$ cat src/rtl/proc_pkg.sv
// Shared definitions for the 4-bit processor: instruction fields, opcodes and decoder states.
package proc_pkg;

    localparam int unsigned INSTR_W = 11;

    localparam int unsigned OPC_MSB = 10;
    localparam int unsigned OPC_LSB = 8;
    localparam int unsigned OP1_MSB = 7;
    localparam int unsigned OP1_LSB = 4;
    localparam int unsigned OP2_MSB = 3;
    localparam int unsigned OP2_LSB = 0;

    localparam logic [2:0] OP_STO  = 3'b000;
    localparam logic [2:0] OP_ADD  = 3'b001;
    localparam logic [2:0] OP_SUB  = 3'b010;
    localparam logic [2:0] OP_AND  = 3'b011;
    localparam logic [2:0] OP_OR   = 3'b100;
    localparam logic [2:0] OP_XOR  = 3'b101;
    localparam logic [2:0] OP_NOT  = 3'b110;
    localparam logic [2:0] OP_HALT = 3'b111;

    // STO to address 0 is a self-rewrite, so it is harmless to execute.
    localparam logic [INSTR_W-1:0] NOP_WORD = 11'b000_0000_0000;

    localparam logic [1:0] DEC_INIT  = 2'b00;
    localparam logic [1:0] DEC_FETCH = 2'b01;
    localparam logic [1:0] DEC_EXEC  = 2'b10;
    localparam logic [1:0] DEC_STORE = 2'b11;

    typedef enum logic [2:0] {
        StIdle,
        StArm,
        StRun,
        StStepWait,
        StHalted
    } seq_state_e;

    function automatic logic is_halt(input logic [INSTR_W-1:0] word);
        return word[OPC_MSB:OPC_LSB] == OP_HALT;
    endfunction

endpackage

$ cat src/rtl/prog_store.sv
// Program store: register array, async clear to NOP, sync write, two combinational reads.
module prog_store
    import proc_pkg::*;
#(
    parameter int unsigned DEPTH  = 16,
    parameter int unsigned ADDR_W = 4
) (
    input  logic               clk,
    input  logic               reset_n,
    input  logic               wr_en_i,
    input  logic [ADDR_W-1:0]  wr_addr_i,
    input  logic [INSTR_W-1:0] wr_data_i,
    input  logic [ADDR_W-1:0]  rd0_addr_i,
    output logic [INSTR_W-1:0] rd0_data_o,
    input  logic [ADDR_W-1:0]  rd1_addr_i,
    output logic [INSTR_W-1:0] rd1_data_o
);

    logic [INSTR_W-1:0] mem_q [DEPTH];

    always_ff @(posedge clk or negedge reset_n) begin
        if (!reset_n) begin
            for (int unsigned i = 0; i < DEPTH; i++) begin
                mem_q[i] <= NOP_WORD;
            end
        end else if (wr_en_i) begin
            mem_q[wr_addr_i] <= wr_data_i;
        end
    end

    assign rd0_data_o = mem_q[rd0_addr_i];
    assign rd1_data_o = mem_q[rd1_addr_i];

endmodule

$ cat src/rtl/program_sequencer.sv
// Instruction-issue front end: program counter and issue FSM, changing the presented word
// only at the decoder's STORE edge so it stays stable across a full decode cycle.
module program_sequencer
    import proc_pkg::*;
#(
    parameter int unsigned PROG_DEPTH = 16,
    parameter int unsigned PC_W       = 4,
    parameter int unsigned INSTR_W    = 11
) (
    input  logic               clk,
    input  logic               reset_n,
    input  logic               load_en_i,
    input  logic [PC_W-1:0]    load_addr_i,
    input  logic [INSTR_W-1:0] load_data_i,
    input  logic               start_i,
    input  logic               step_mode_i,
    input  logic               step_i,
    input  logic [1:0]         dec_state_i,
    output logic [INSTR_W-1:0] instruction_o,
    output logic [PC_W-1:0]    pc_o,
    output logic               running_o,
    output logic               halted_o,
    output logic               retired_o
);

    seq_state_e         state_q, state_d;
    logic [PC_W-1:0]    pc_q, pc_d, pc_nxt;
    logic [INSTR_W-1:0] instr_q, instr_d;
    logic [INSTR_W-1:0] rd_cur, rd_nxt;
    logic               retired_q, retired_d;
    logic               step_pend_q, step_pend_d;
    logic               ip, load_ok;

    assign ip      = (dec_state_i == DEC_STORE);
    assign load_ok = load_en_i && ((state_q == StIdle) || (state_q == StHalted));
    assign pc_nxt  = pc_q + PC_W'(1);

    prog_store #(
        .DEPTH  (PROG_DEPTH),
        .ADDR_W (PC_W)
    ) u_store (
        .clk        (clk),
        .reset_n    (reset_n),
        .wr_en_i    (load_ok),
        .wr_addr_i  (load_addr_i),
        .wr_data_i  (load_data_i),
        .rd0_addr_i (pc_q),
        .rd0_data_o (rd_cur),
        .rd1_addr_i (pc_nxt),
        .rd1_data_o (rd_nxt)
    );

    always_ff @(posedge clk or negedge reset_n) begin
        if (!reset_n) begin
            state_q     <= StIdle;
            pc_q        <= '0;
            instr_q     <= NOP_WORD;
            retired_q   <= 1'b0;
            step_pend_q <= 1'b0;
        end else begin
            state_q     <= state_d;
            pc_q        <= pc_d;
            instr_q     <= instr_d;
            retired_q   <= retired_d;
            step_pend_q <= step_pend_d;
        end
    end

    always_comb begin
        state_d     = state_q;
        pc_d        = pc_q;
        instr_d     = instr_q;
        retired_d   = 1'b0;
        step_pend_d = step_pend_q;
        unique case (state_q)
            StIdle, StHalted: begin
                // A simultaneous load wins over start.
                if (!load_en_i && start_i) begin
                    state_d = StArm;
                    pc_d    = '0;
                end
            end
            StArm: begin
                if (ip) begin
                    if (is_halt(rd_cur)) begin
                        state_d = StHalted;
                    end else begin
                        instr_d = rd_cur;
                        state_d = StRun;
                    end
                end
            end
            StRun: begin
                if (ip) begin
                    retired_d = 1'b1;
                    pc_d      = pc_nxt;
                    if (is_halt(rd_nxt)) begin
                        instr_d = NOP_WORD;
                        state_d = StHalted;
                    end else if (step_mode_i) begin
                        instr_d = NOP_WORD;
                        state_d = StStepWait;
                    end else begin
                        instr_d = rd_nxt;
                    end
                end
            end
            StStepWait: begin
                if (step_i) begin
                    step_pend_d = 1'b1;
                end
                if (ip && (step_pend_q || !step_mode_i)) begin
                    step_pend_d = 1'b0;
                    if (is_halt(rd_cur)) begin
                        state_d = StHalted;
                    end else begin
                        instr_d = rd_cur;
                        state_d = StRun;
                    end
                end
            end
            default: state_d = StIdle;
        endcase
    end

    always_comb begin
        instruction_o = instr_q;
        pc_o          = pc_q;
        retired_o     = retired_q;
        running_o     = (state_q == StArm) || (state_q == StRun) || (state_q == StStepWait);
        halted_o      = (state_q == StHalted);
    end

endmodule

$ cat config.mk
export PLATFORM = asap7
export DESIGN_NAME = program_sequencer
export DESIGN_NICKNAME = d
export VERILOG_FILES = /design/src/rtl/proc_pkg.sv /design/src/rtl/prog_store.sv /design/src/rtl/program_sequencer.sv
export SDC_FILE = /design/constraint.sdc
export NUM_CORES = 1
export LEC_CHECK = 0
export BUFFER_PORTS_ARGS = -buffer_cell BUFx2_ASAP7_75t_R
export CELL_PAD_IN_SITES_DETAIL_PLACEMENT = 1
export CELL_PAD_IN_SITES_GLOBAL_PLACEMENT = 1
export CORE_ASPECT_RATIO = 1.2
export CORE_MARGIN = 1
export CORE_UTILIZATION = 35
export CORNER = BC
export CTS_CLUSTER_SIZE = 24
export DETAILED_ROUTE_END_ITERATION = 16
export GPL_ROUTABILITY_DRIVEN = 0
export PLACE_DENSITY_LB_ADDON = 0.12
export SETUP_SLACK_MARGIN = 5.0
export SLEW_MARGIN = 20
export SYNTH_ARGS = -nofsm -noshare
export SYNTH_HDL_FRONTEND = slang
export SYNTH_SLANG_ARGS = --single-unit
export TNS_END_PERCENT = 50
$ cat constraint.sdc
# times in ps, capacitances in fF
create_clock -name clk -period 315 [get_ports clk]
set_input_delay 31.5 -clock clk [delete_from_list [all_inputs] [get_ports clk]]
set_output_delay 31.5 -clock clk [all_outputs]
set_load 3 [all_outputs]
==> impl_results.md, run 1 <==
- Die Y: between 20 and 30 um
- PwrDens: 27700 nW/um^2
- Peak VDD IR: between 6000 and 7000 uV
- Largest family of logic cells by synthesized area: compound AO/OA/AOI/OAI gates
- Share of layout cells above drive strength 1: between 20 and 30%
- Startpoint types: register
- Placed insts: 1660
- Grt total ovfl: 0
- Initial core utilization: between 30% and 40%
- Register area share after synthesis: between 40% and 50%
- Post-Syn Instances: ~1300
- Design area: 199 um^2
- Max Cap Viol: 0
- CTS Hold Buffers Added: 11
- Clock Path Buffers: 2
- Crit path max fanout: 50
- Post-Layout Cell Count: approximately 1700
- Vias in the first global route: 11900
- Setup-failing EPs final: 0
- Fin nets: between 1500 and 2000
- First-pass GRT wire length: 7.86 mm
- Hold/Removal Path Class: primary input to register
- Register Area: 74.3 um^2
- Clock Latency Late Sink: around 75 ps
- CTS root buf: BUFx8
- XOR/XNOR share of the synthesized area: 0%
- Reg2reg setup slack: 22 ps
- Post_cts resized: 0
- Clk_skew: between 15 and 20 ps
- Total number of H-tree levels: 4
- Yosys cell types: slightly above 40
- Worst Max-Slew Pin Slew: approximately 230 ps
- Clock Pin Slew Worst Setup and Hold Paths: approximately 12 ps
- Yosys reg bits: a little under 200
- Post-CTS setup buffers: 0
- Dominant synthesized flop cell: DFFASRHQNx1
- Fin crit share: 92.9%
- Setup TNS: 0 ps
- Leakage: about 100 nW
- Initial drt markers: between 400 and 500
- Commonest non-fill, non-tap cells in the layout: DFFASRHQNx1, TIEHIx1, AO21x1
- Avg Cell Area, Syn: around 0.14 um^2
- Fmax: between 3 and 4 GHz
- Buffers on Ports: 40
- Via count: 13400
- CTS tree: done
- Post-Syn Area: 177 um^2
- Status: complete, no violations
- Die area: 601 um^2
- Synthesis Warnings: 1
- Adder-cell share of the synthesized area: 0%
- Fill count: slightly above 3000
- Compound-cell area share of the yosys netlist: between 30 and 40%
- Placed cell area: 191 um^2
- Worst path arrival time: around 350 ps
- Routed Antenna Nets: 0
- CP Class: register to register
- Area grow syn2layout: 12.1%
- Slew Limit Fails: 0
- Row cnt: between 90 and 100
- WP data required: 369 ps
- Wire per inst: 3.19 um
- Total Wirelength: roughly 5.4 mm
- N_diodes: 0
- Number of remaining DRC errors: 0
- GRT Resource Usage Total: 11.0%
- Ys async rst share: 100%
- Unrepaired setup endpoints after global routing: no
- Clock sink total: 196
- Die width: 22.5 um
- Simple-Gate Fraction of Synth Area: 19.5%
- Largest net degree at the start of global routing: 71
- 1st-pass router iterations: 4
- Core ar.: between 500 and 600 um^2
- Worst rel slew slack: 27.6%
- Hpwl dp: about 3.8 mm
- Worst Setup End Kind: register
- Total CTS buffers: 17
- Final Critical Period: around 300 ps
- Boundary Pins: just over 40
- Final Hold Fails: 0
- Vias per inst: 7.88
- Multi-input gate area: approximately 89 um^2
[path summary, 6_finish.rpt]
| check | startpoint | endpoint | cells past startpoint |
|---|---|---|---|
| worst max-delay path | pc_o[0]$_DFFE_PN0P_ | instruction_o[3]$_DFFE_PN0P_ | 8 |
| worst min-delay path | load_data_i[10] | u_store.mem_q[120]$_DFFE_PN0P_ | 3 |
| worst max register to register | pc_o[0]$_DFFE_PN0P_ | instruction_o[3]$_DFFE_PN0P_ | 8 |
| worst min register to register | instruction_o[8]$_DFFE_PN0P_ | instruction_o[8]$_DFFE_PN0P_ | 1 |
| max in group asynchronous | reset_n | u_store.mem_q[15]$_DFFE_PN0P_ | 4 |
| min in group asynchronous | reset_n | u_store.mem_q[142]$_DFFE_PN0P_ | 3 |
[layout make-up]
class / instances / share of cell area, %
clock buffer: 21 / 2.95
clock inverter: 10 / 0.557
inverter: 112 / 2.48
multi-input combinational: 876 / 44.5
sequential: 196 / 37.4
tap: 182 / 2.67
tie: 196 / 4.31
timing repair buffer: 114 / 5.12
[Yosys cell counts (7+ instances only)]
library cell | count | share of area, %
INVx1 | 110 | 2.7
OA211x2 | 86 | 5.7
AOI21x1 | 17 | 1.1
NOR2x1 | 113 | 5.6
OR2x2 | 9 | 0.44
AND2x2 | 41 | 2.0
AO21x1 | 163 | 8.0
BUFx3 | 13 | 0.64
OR3x1 | 29 | 1.4
NAND2x1 | 150 | 7.4
AO222x2 | 7 | 0.69
AND3x1 | 22 | 1.1
BUFx6f | 10 | 0.82
AO221x1 | 26 | 2.1
OR4x1 | 8 | 0.46
OAI21x1 | 17 | 1.1
OA21x2 | 121 | 7.0
AOI211x1 | 10 | 0.99
AOI22x1 | 11 | 0.90
AO32x1 | 10 | 0.66
BUFx2 | 88 | 3.6
DFFASRHQNx1 | 196 | 42
[stage by stage]
step | hold WS, ps | setup WS [ps] | power [mW] | util, %
2_1_floorplan | 14.6 | 60.8 | 4.20 | -
3_3_place_gp | 39.1 | 29.5 | 4.54 | 37.8
4_1_cts | 1.27 | 22.9 | 5.52 | 39.4
5_1_grt | 3.09 | 12.0 | 5.69 | 39.4
6_report | 6.72 | 22.2 | 5.52 | 39.4
3_5_place_dp | 38.8 | 25.7 | 4.55 | 37.8
[sequential cells by signal (all words and copies together), names as in the netlist]
name and count:
pc_o 4, instruction_o 11, state_q 3, u_store.mem_q 176, step_pend_q 1, retired_o 1
[power by group]
part           leakage (nW)  internal, mW  switching (mW)  total [mW]
clock                  6.52         0.558           0.414       0.972
sequential             24.0          1.64           0.427        2.07
combinational          74.3          1.35            1.13        2.48
[worst max-delay path: stages (launching register included)]
cell and delay [ps]:
DFFASRHQNx1 49, BUFx6f 28, BUFx3 34, NOR2x1 11, AO222x2 21, AOI22x1 12, OR4x1 41, NAND2x1 40
OA21x2 27
[metal layers]
metal  part of all wire (%)  track usage, %  wire length [um]
M2                       40            25.5              2190
M3                       52            23.8              2860
M4                      5.3            1.79               289
M5                      1.9            2.44               104
M6                        0               0                 0
M7                        0               0                 0
[kinds of logic after synthesis]
group	after synthesis
other	1
DFF	196
AOI/OAI and AO/OA	490
buffers and inverters	226
and+or+nand+nor	386
Power figures use the tool's default switching activity.
==> run 2: changes to the inputs <==
CTS_BUF_LIST = BUFx16f_ASAP7_75t_R   (was default)
GPL_TIMING_DRIVEN = 1   (was default)
==> run 2 against run 1 <==
  * Via count is 0.26% higher
  * Global-route usage barely moved
  * Clock skew up 0.40 ps
  * Fmax up 1.4%
  * Die area unchanged
  * Sequential share of layout area grew 0.18 points
  * Critical path depth did not move
  * Critical path type unchanged
  * Critical endpoint unchanged
==> impl_results.md, run 2 (synthesized netlist as in run 1, its figures left out) <==
- Hold/Removal Path Class: primary input to async pin (was primary input to register)
- Reg with most FFs: u_store.mem_q (unchanged)
- CP Class: register to register (unchanged)
- Worst path arrival time: 333 ps (was 347 ps)
- Fmax: 3.46 GHz (was 3.42 GHz)
- Max Cap Viol: 0 (unchanged)
- Cell family with most CP delay: simple AND/OR/NAND/NOR gates (unchanged)
- Worst Setup End Kind: register (unchanged)
- Startpoint types: register (unchanged)
- Area grow syn2layout: 11.6% (was 12.1%)
- Vias in the first global route: 11900 (about the same)
- Unrepaired setup endpoints after global routing: no (unchanged)
- Buffers and inverters on the worst path: 2 (unchanged)
- Vias per inst: 7.96 (was 7.88)
- Worst Max-Slew Pin Slew: 135 ps (was 232 ps)
- Final Critical Period: 289 ps (was 293 ps)
- Reg2reg setup slack: 26 ps (was 22 ps)
- CP max stage delay: 48 ps (was 49 ps)
- Psw: 1.97 mW (about the same)
- Combinational Power Share: 45.1% (was 44.9%)
- Number of flip-flops under the largest register name: 176 (unchanged)
- N_diodes: 0 (unchanged)
- GRT Resource Usage Total: 11.0% (about the same)
- Routing usage on M4: 1.80% (was 1.79%)
- Reg-to-Reg Start: pc_o[0]$_DFFE_PN0P_ (unchanged)
- Die area: 601 um^2 (unchanged)
- Buffers on Ports: 40 (unchanged)
- Final Hold Fails: 0 (unchanged)
- Number of remaining DRC errors: 0 (unchanged)
- Fin nets: 1522 (was 1536)
- Setup TNS: 0 ps (unchanged)
- Worst rel slew slack: 57.8% (was 27.6%)
- Wire per inst: 3.21 um (was 3.19 um)
- WP depth: 8 (unchanged)
- Total power: 5.48 mW (was 5.52 mW)
- R2R depth: 8 (unchanged)
- Sw Share: 35.9% (was 35.7%)
- Total CTS buffers: 17 (unchanged)
- Clock sink total: 196 (unchanged)
- Int Pwr: 3.51 mW (was 3.55 mW)
- Die width: 22.5 um (unchanged)
- Total Wirelength: 5.44 mm (about the same)
- Worst reg2reg endpoint: instruction_o[3]$_DFFE_PN0P_ (unchanged)
- Leakage: 104 nW (was 105 nW)
- Clock Path Buffers: 2 (unchanged)
- CTS tree: done (unchanged)
- Initial core utilization: 35.2% (unchanged)
- Post-CTS setup buffers: 0 (unchanged)
- Clock power frac: 17.2% (was 17.6%)
- CTS root buf: BUFx16f (was BUFx8)
- Gr busiest metal: M2 (unchanged)
- Share of layout cells above drive strength 1: 27.4% (was 28.2%)
- Boundary Pins: 41 (unchanged)
- Setup-failing EPs final: 0 (unchanged)
- Clk_skew: 19.7 ps (was 19.3 ps)
- Status: complete, no violations (unchanged)
- First-pass GRT wire length: 7.83 mm (was 7.86 mm)
- Routed Antenna Nets: 0 (unchanged)
- Largest net degree at the start of global routing: 71 (unchanged)
- Total number of H-tree levels: 4 (unchanged)
- GR Util M3: 23.7% (was 23.8%)
- M2 Use GR: 25.2% (was 25.5%)
- Initial drt markers: 399 (was 423)
- Grt total ovfl: 0 (unchanged)
- Slew Limit Fails: 0 (unchanged)
- Crit path max-delay cell type: DFFASRHQNx1 (unchanged)
- Commonest non-fill, non-tap cells in the layout: DFFASRHQNx1, TIEHIx1, AO21x1 (unchanged)
- PwrDens: 27700 nW/um^2 (about the same)
- Clock Pin Slew Worst Setup and Hold Paths: 11 ps (was 12 ps)
- 1st-pass router iterations: 4 (unchanged)
- Critical Path, Cell by Cell: BUFx6f > BUFx3 > NOR2x1 > AO222x2 > AOI22x1 > OR4x1 > NAND2x1 > OA21x2 (unchanged)
- Row cnt: 91 (unchanged)
- Peak VDD IR: 6180 uV (was 6160 uV)
- Hpwl dp: 3.80 mm (unchanged)
- Via count: 13500 (was 13400)
- Clock Latency Late Sink: 65 ps (was 75 ps)
- Die Y: 26.7 um (unchanged)
- Core ar.: 504 um^2 (unchanged)
- Fin crit share: 91.7% (was 92.9%)
- Crit path max fanout: 50 (unchanged)
- WP data required: 360 ps (was 369 ps)
- Reg power frac: 37.7% (was 37.5%)
## run 2: power by group through the flow
stage | clock network (mW) | registers [mW] | logic [mW]
2_1_floorplan | 0 | 2.02 | 2.18
3_3_place_gp | 0 | 2.10 | 2.44
3_5_place_dp | 0 | 2.09 | 2.46
4_1_cts | 0.943 | 2.07 | 2.46
5_1_grt | 0.978 | 2.10 | 2.58
6_report | 0.941 | 2.07 | 2.47
## run 2: timing repair
item / in CTS / in global routing
hold buffers: 1 / 0
gates resized for setup: 0 / 0
endpoints found under the hold margin: 8 / 0
## run 2: how the worst max path moves through the flow
stage,startpoint,end,slack [ps]
floorplan,pc_o[1]$_DFFE_PN0P_,instruction_o[6]$_DFFE_PN0P_,61
global placement,pc_o[0]$_DFFE_PN0P_,instruction_o[2]$_DFFE_PN0P_,29
detailed placement,pc_o[1]$_DFFE_PN0P_,instruction_o[2]$_DFFE_PN0P_,26
CTS,pc_o[1]$_DFFE_PN0P_,instruction_o[3]$_DFFE_PN0P_,23
global route,pc_o[0]$_DFFE_PN0P_,instruction_o[3]$_DFFE_PN0P_,13
finish,pc_o[0]$_DFFE_PN0P_,instruction_o[3]$_DFFE_PN0P_,26
## run 2: layout make-up
cell class                      count  area, um^2
Fill cell                        3014         306
Multi-Input combinational cell    876        88.6
Sequential cell                   196        74.3
Timing Repair Buffer              100        9.40
Tie cell                          196        8.57
Clock buffer                       17        5.45
Tap cell                          182        5.31
Inverter                          112        4.93
Clock inverter                     14        1.31
## run 2: metrics by stage
step           utilization (%)  setup WS [ps]  hold WS, ps  instances  instance area [um^2]
6_report                  39.2           26.2         2.23       1693                   198
5_1_grt                   39.2           12.8        0.905       1693                   198
4_1_cts                   39.2           23.3        0.918       1692                   198
3_5_place_dp              37.8           25.7         38.8       1660                   191
3_3_place_gp              37.8           29.5         39.1       1660                   191
2_1_floorplan                -           60.8         14.6       1494                   186
## run 2: metal layers
metal | wire length [um] | up-vias | share of wire [%]
M1 | - | 4703 | -
M2 | 2180 | 8081 | 40
M3 | 2810 | 630 | 52
M4 | 312 | 64 | 5.7
M5 | 136 | 0 | 2.5
M6 | 0 | 0 | 0
M7 | 0 | - | 0
==> run 3: changes to the inputs <==
BUFFER_PORTS_ARGS = default   (was -buffer_cell BUFx2_ASAP7_75t_R)
DONT_BUFFER_PORTS = 1   (was default)
==> run 3 against run 2 <==
  * Sequential share of layout area increased by 0.12 points
  * Die area unchanged
  * Total power about the same
  * Wire length decreased by 0.75%
  * Combinational power about the same
  * First-iteration DRC count decreased by 5.8%
  * Register-to-register slack got worse by 20 ps
  * Critical endpoint is now instruction_o[7]$_DFFE_PN0P_
==> impl_results.md, run 3 (synthesized netlist as in run 1, its figures left out) <==
- Combinational Power Share: 45.0% (was 45.1%)
- GRT Resource Usage Total: 10.9% (was 11.0%)
- Total number of H-tree levels: 4 (unchanged)
- Clock Latency Late Sink: 52 ps (was 65 ps)
- Slew Limit Fails: 0 (unchanged)
- Routed Antenna Nets: 0 (unchanged)
- Total Wirelength: 5.40 mm (was 5.44 mm)
- CTS tree: done (unchanged)
- PwrDens: 27800 nW/um^2 (was 27700 nW/um^2)
- Number of remaining DRC errors: 0 (unchanged)
- Boundary Pins: 41 (unchanged)
- Largest net degree at the start of global routing: 197 (was 71)
- Hold/Removal Path Class: primary input to register (was primary input to async pin)
- Top layer used by detailed routing: M5 (unchanged)
- DP Worst Slack: -0.586 ps (was 25.7 ps)
- CP Class: register to register (unchanged)
- Die Y: 26.7 um (unchanged)
- Fin nets: 1505 (was 1522)
- Sw Share: 36.1% (was 35.9%)
- Fin crit share: 98.0% (was 91.7%)
- First-pass GRT wire length: 7.72 mm (was 7.83 mm)
- Vias per inst: 7.90 (was 7.96)
- Setup-failing EPs final: 0 (unchanged)
- Reg power frac: 37.7% (about the same)
- Total CTS buffers: 17 (unchanged)
- Unrepaired setup endpoints after global routing: yes (was no)
- Die area: 601 um^2 (unchanged)
- WP data required: 350 ps (was 360 ps)
- 1st-pass router iterations: 4 (unchanged)
- Setup WS post-layout: 6.34 ps (was 26.2 ps)
- Max Cap Viol: 0 (unchanged)
- Final Hold Fails: 0 (unchanged)
- Clock Path Buffers: 2 (unchanged)
- Clock power frac: 17.3% (was 17.2%)
- Worst rel slew slack: 48.0% (was 57.8%)
- Clock Pin Slew Worst Setup and Hold Paths: 11 ps (about the same)
- Vias in the first global route: 11900 (about the same)
- Grt total ovfl: 0 (unchanged)
- Commonest non-fill, non-tap cells in the layout: DFFASRHQNx1, TIEHIx1, AO21x1 (unchanged)
- Worst Setup End Kind: register (unchanged)
- Initial drt markers: 376 (was 399)
- Worst Max-Slew Pin Slew: 166 ps (was 135 ps)
- Via count: 13300 (was 13500)
- Crit path max-delay cell type: DFFASRHQNx1 (unchanged)
- Hold Slack: 6.12 ps (was 2.23 ps)
- Placed cell area: 187 um^2 (was 191 um^2)
- Hpwl dp: 3.70 mm (was 3.80 mm)
- Share of layout cells above drive strength 1: 26.8% (was 27.4%)
- Int Pwr: 3.50 mW (was 3.51 mW)
- Startpoint types: register (unchanged)
- Row cnt: 91 (unchanged)
- Clock sink total: 196 (unchanged)
- Crit path max fanout: 32 (was 50)
- CP max stage delay: 49 ps (was 48 ps)
- Die width: 22.5 um (unchanged)
- N_diodes: 0 (unchanged)
- DR WL M4: 286 um (was 312 um)
- Psw: 1.98 mW (was 1.97 mW)
- Initial core utilization: 35.2% (unchanged)
- Buffers on Ports: 0 (was 40)
- Cell family with most CP delay: compound AO/OA/AOI/OAI gates (was simple AND/OR/NAND/NOR gates)
- Area grow syn2layout: 11.2% (was 11.6%)
- Clk_skew: 5.10 ps (was 19.7 ps)
- Leakage: 105 nW (was 104 nW)
- Worst path arrival time: 343 ps (was 333 ps)
- Setup TNS: 0 ps (unchanged)
- Core ar.: 504 um^2 (unchanged)
- Fmax: 3.24 GHz (was 3.46 GHz)
- Number of flip-flops under the largest register name: 176 (unchanged)
- Buffers and inverters on the worst path: 1 (was 2)
- CTS root buf: BUFx16f (unchanged)
- Reg with most FFs: u_store.mem_q (unchanged)
- Peak VDD IR: 7440 uV (was 6180 uV)
- Status: complete, no violations (unchanged)
- Routed length on M3: 2.88 mm (was 2.81 mm)
- Wire per inst: 3.22 um (was 3.21 um)
- Design area: 197 um^2 (was 198 um^2)
- Critical Path, Cell by Cell: BUFx6f > OR3x1 > AO221x1 > OA33x2 > NAND3x1 > AO211x2 > AO32x1 > OA21x2 (was BUFx6f > BUFx3 > NOR2x1 > AO222x2 > AOI22x1 > OR4x1 > NAND2x1 > OA21x2)
- Final Critical Period: 309 ps (was 289 ps)
- M2 Wirelength: 2.11 mm (was 2.18 mm)
run 3: changes by cell type in the layout (fill, tap and decap cells not counted), sizes merged:
cell,previous run,this run
BUF,117,99
AO211,3,4
INV,125,126
run 3: path summary, 6_finish.rpt:
path / cells after the start / slack (ps) / start / end
min in group asynchronous: 3 / 11 / reset_n / u_store.mem_q[86]$_DFFE_PN0P_
worst max register to register: 8 / 6 / pc_o[0]$_DFFE_PN0P_ / instruction_o[7]$_DFFE_PN0P_
worst min register to register: 1 / 38 / instruction_o[8]$_DFFE_PN0P_ / instruction_o[8]$_DFFE_PN0P_
worst min-delay path: 4 / 6 / step_i / step_pend_q$_DFFE_PN0P_
worst max-delay path: 8 / 6 / pc_o[0]$_DFFE_PN0P_ / instruction_o[7]$_DFFE_PN0P_
max in group asynchronous: 4 / 184 / reset_n / u_store.mem_q[115]$_DFFE_PN0P_
run 3: cell type report:
class / count / area, um^2
fillers: 3039 / 307
flip-flops and latches: 196 / 74.3
inverters: 112 / 4.94
well taps: 182 / 5.31
clock buffers: 17 / 5.45
repair buffers: 82 / 8.27
clock inverters: 15 / 1.49
multi-input cells: 877 / 88.9
tie cells: 196 / 8.57
run 3: power by group through the flow:
stage          clock network (mW)  logic [mW]  registers, mW
5_1_grt                     0.994        2.57           2.10
3_3_place_gp                    0        2.36           2.10
6_report                    0.947        2.47           2.07
3_5_place_dp                    0        2.37           2.09
4_1_cts                     0.962        2.44           2.08
2_1_floorplan                   0        2.18           2.02
run 3: timing repair:
action                     CTS  global route
setup buffers                4             0
hold buffers                17             3
hold endpoints to repair   374            24
setup endpoints to repair    8             8
pin swaps                    0             1
cloned                       0             1
run 3: per-layer routing:
metal  global-route usage, %  vias up
M1                         -     4673
M2                      24.2     7987
M3                      24.0      532
M4                      2.05       60
M5                      2.40        0
M6                         0        0
M7                         0        -
run 3: through the flow:
step	instances	util, %	total power [mW]
after floorplan	1494	-	4.20
after global placement	1618	37.2	4.45
after detailed placement	1618	37.2	4.47
after CTS	1671	38.9	5.48
after global routing	1677	39.1	5.67
final	1677	39.1	5.48
run 3: tightest hold or removal path: cells and delay by family:
kind,cells,cell delay (ps)
simple gates,1,11
buf+inv,2,17
compound gates,1,9
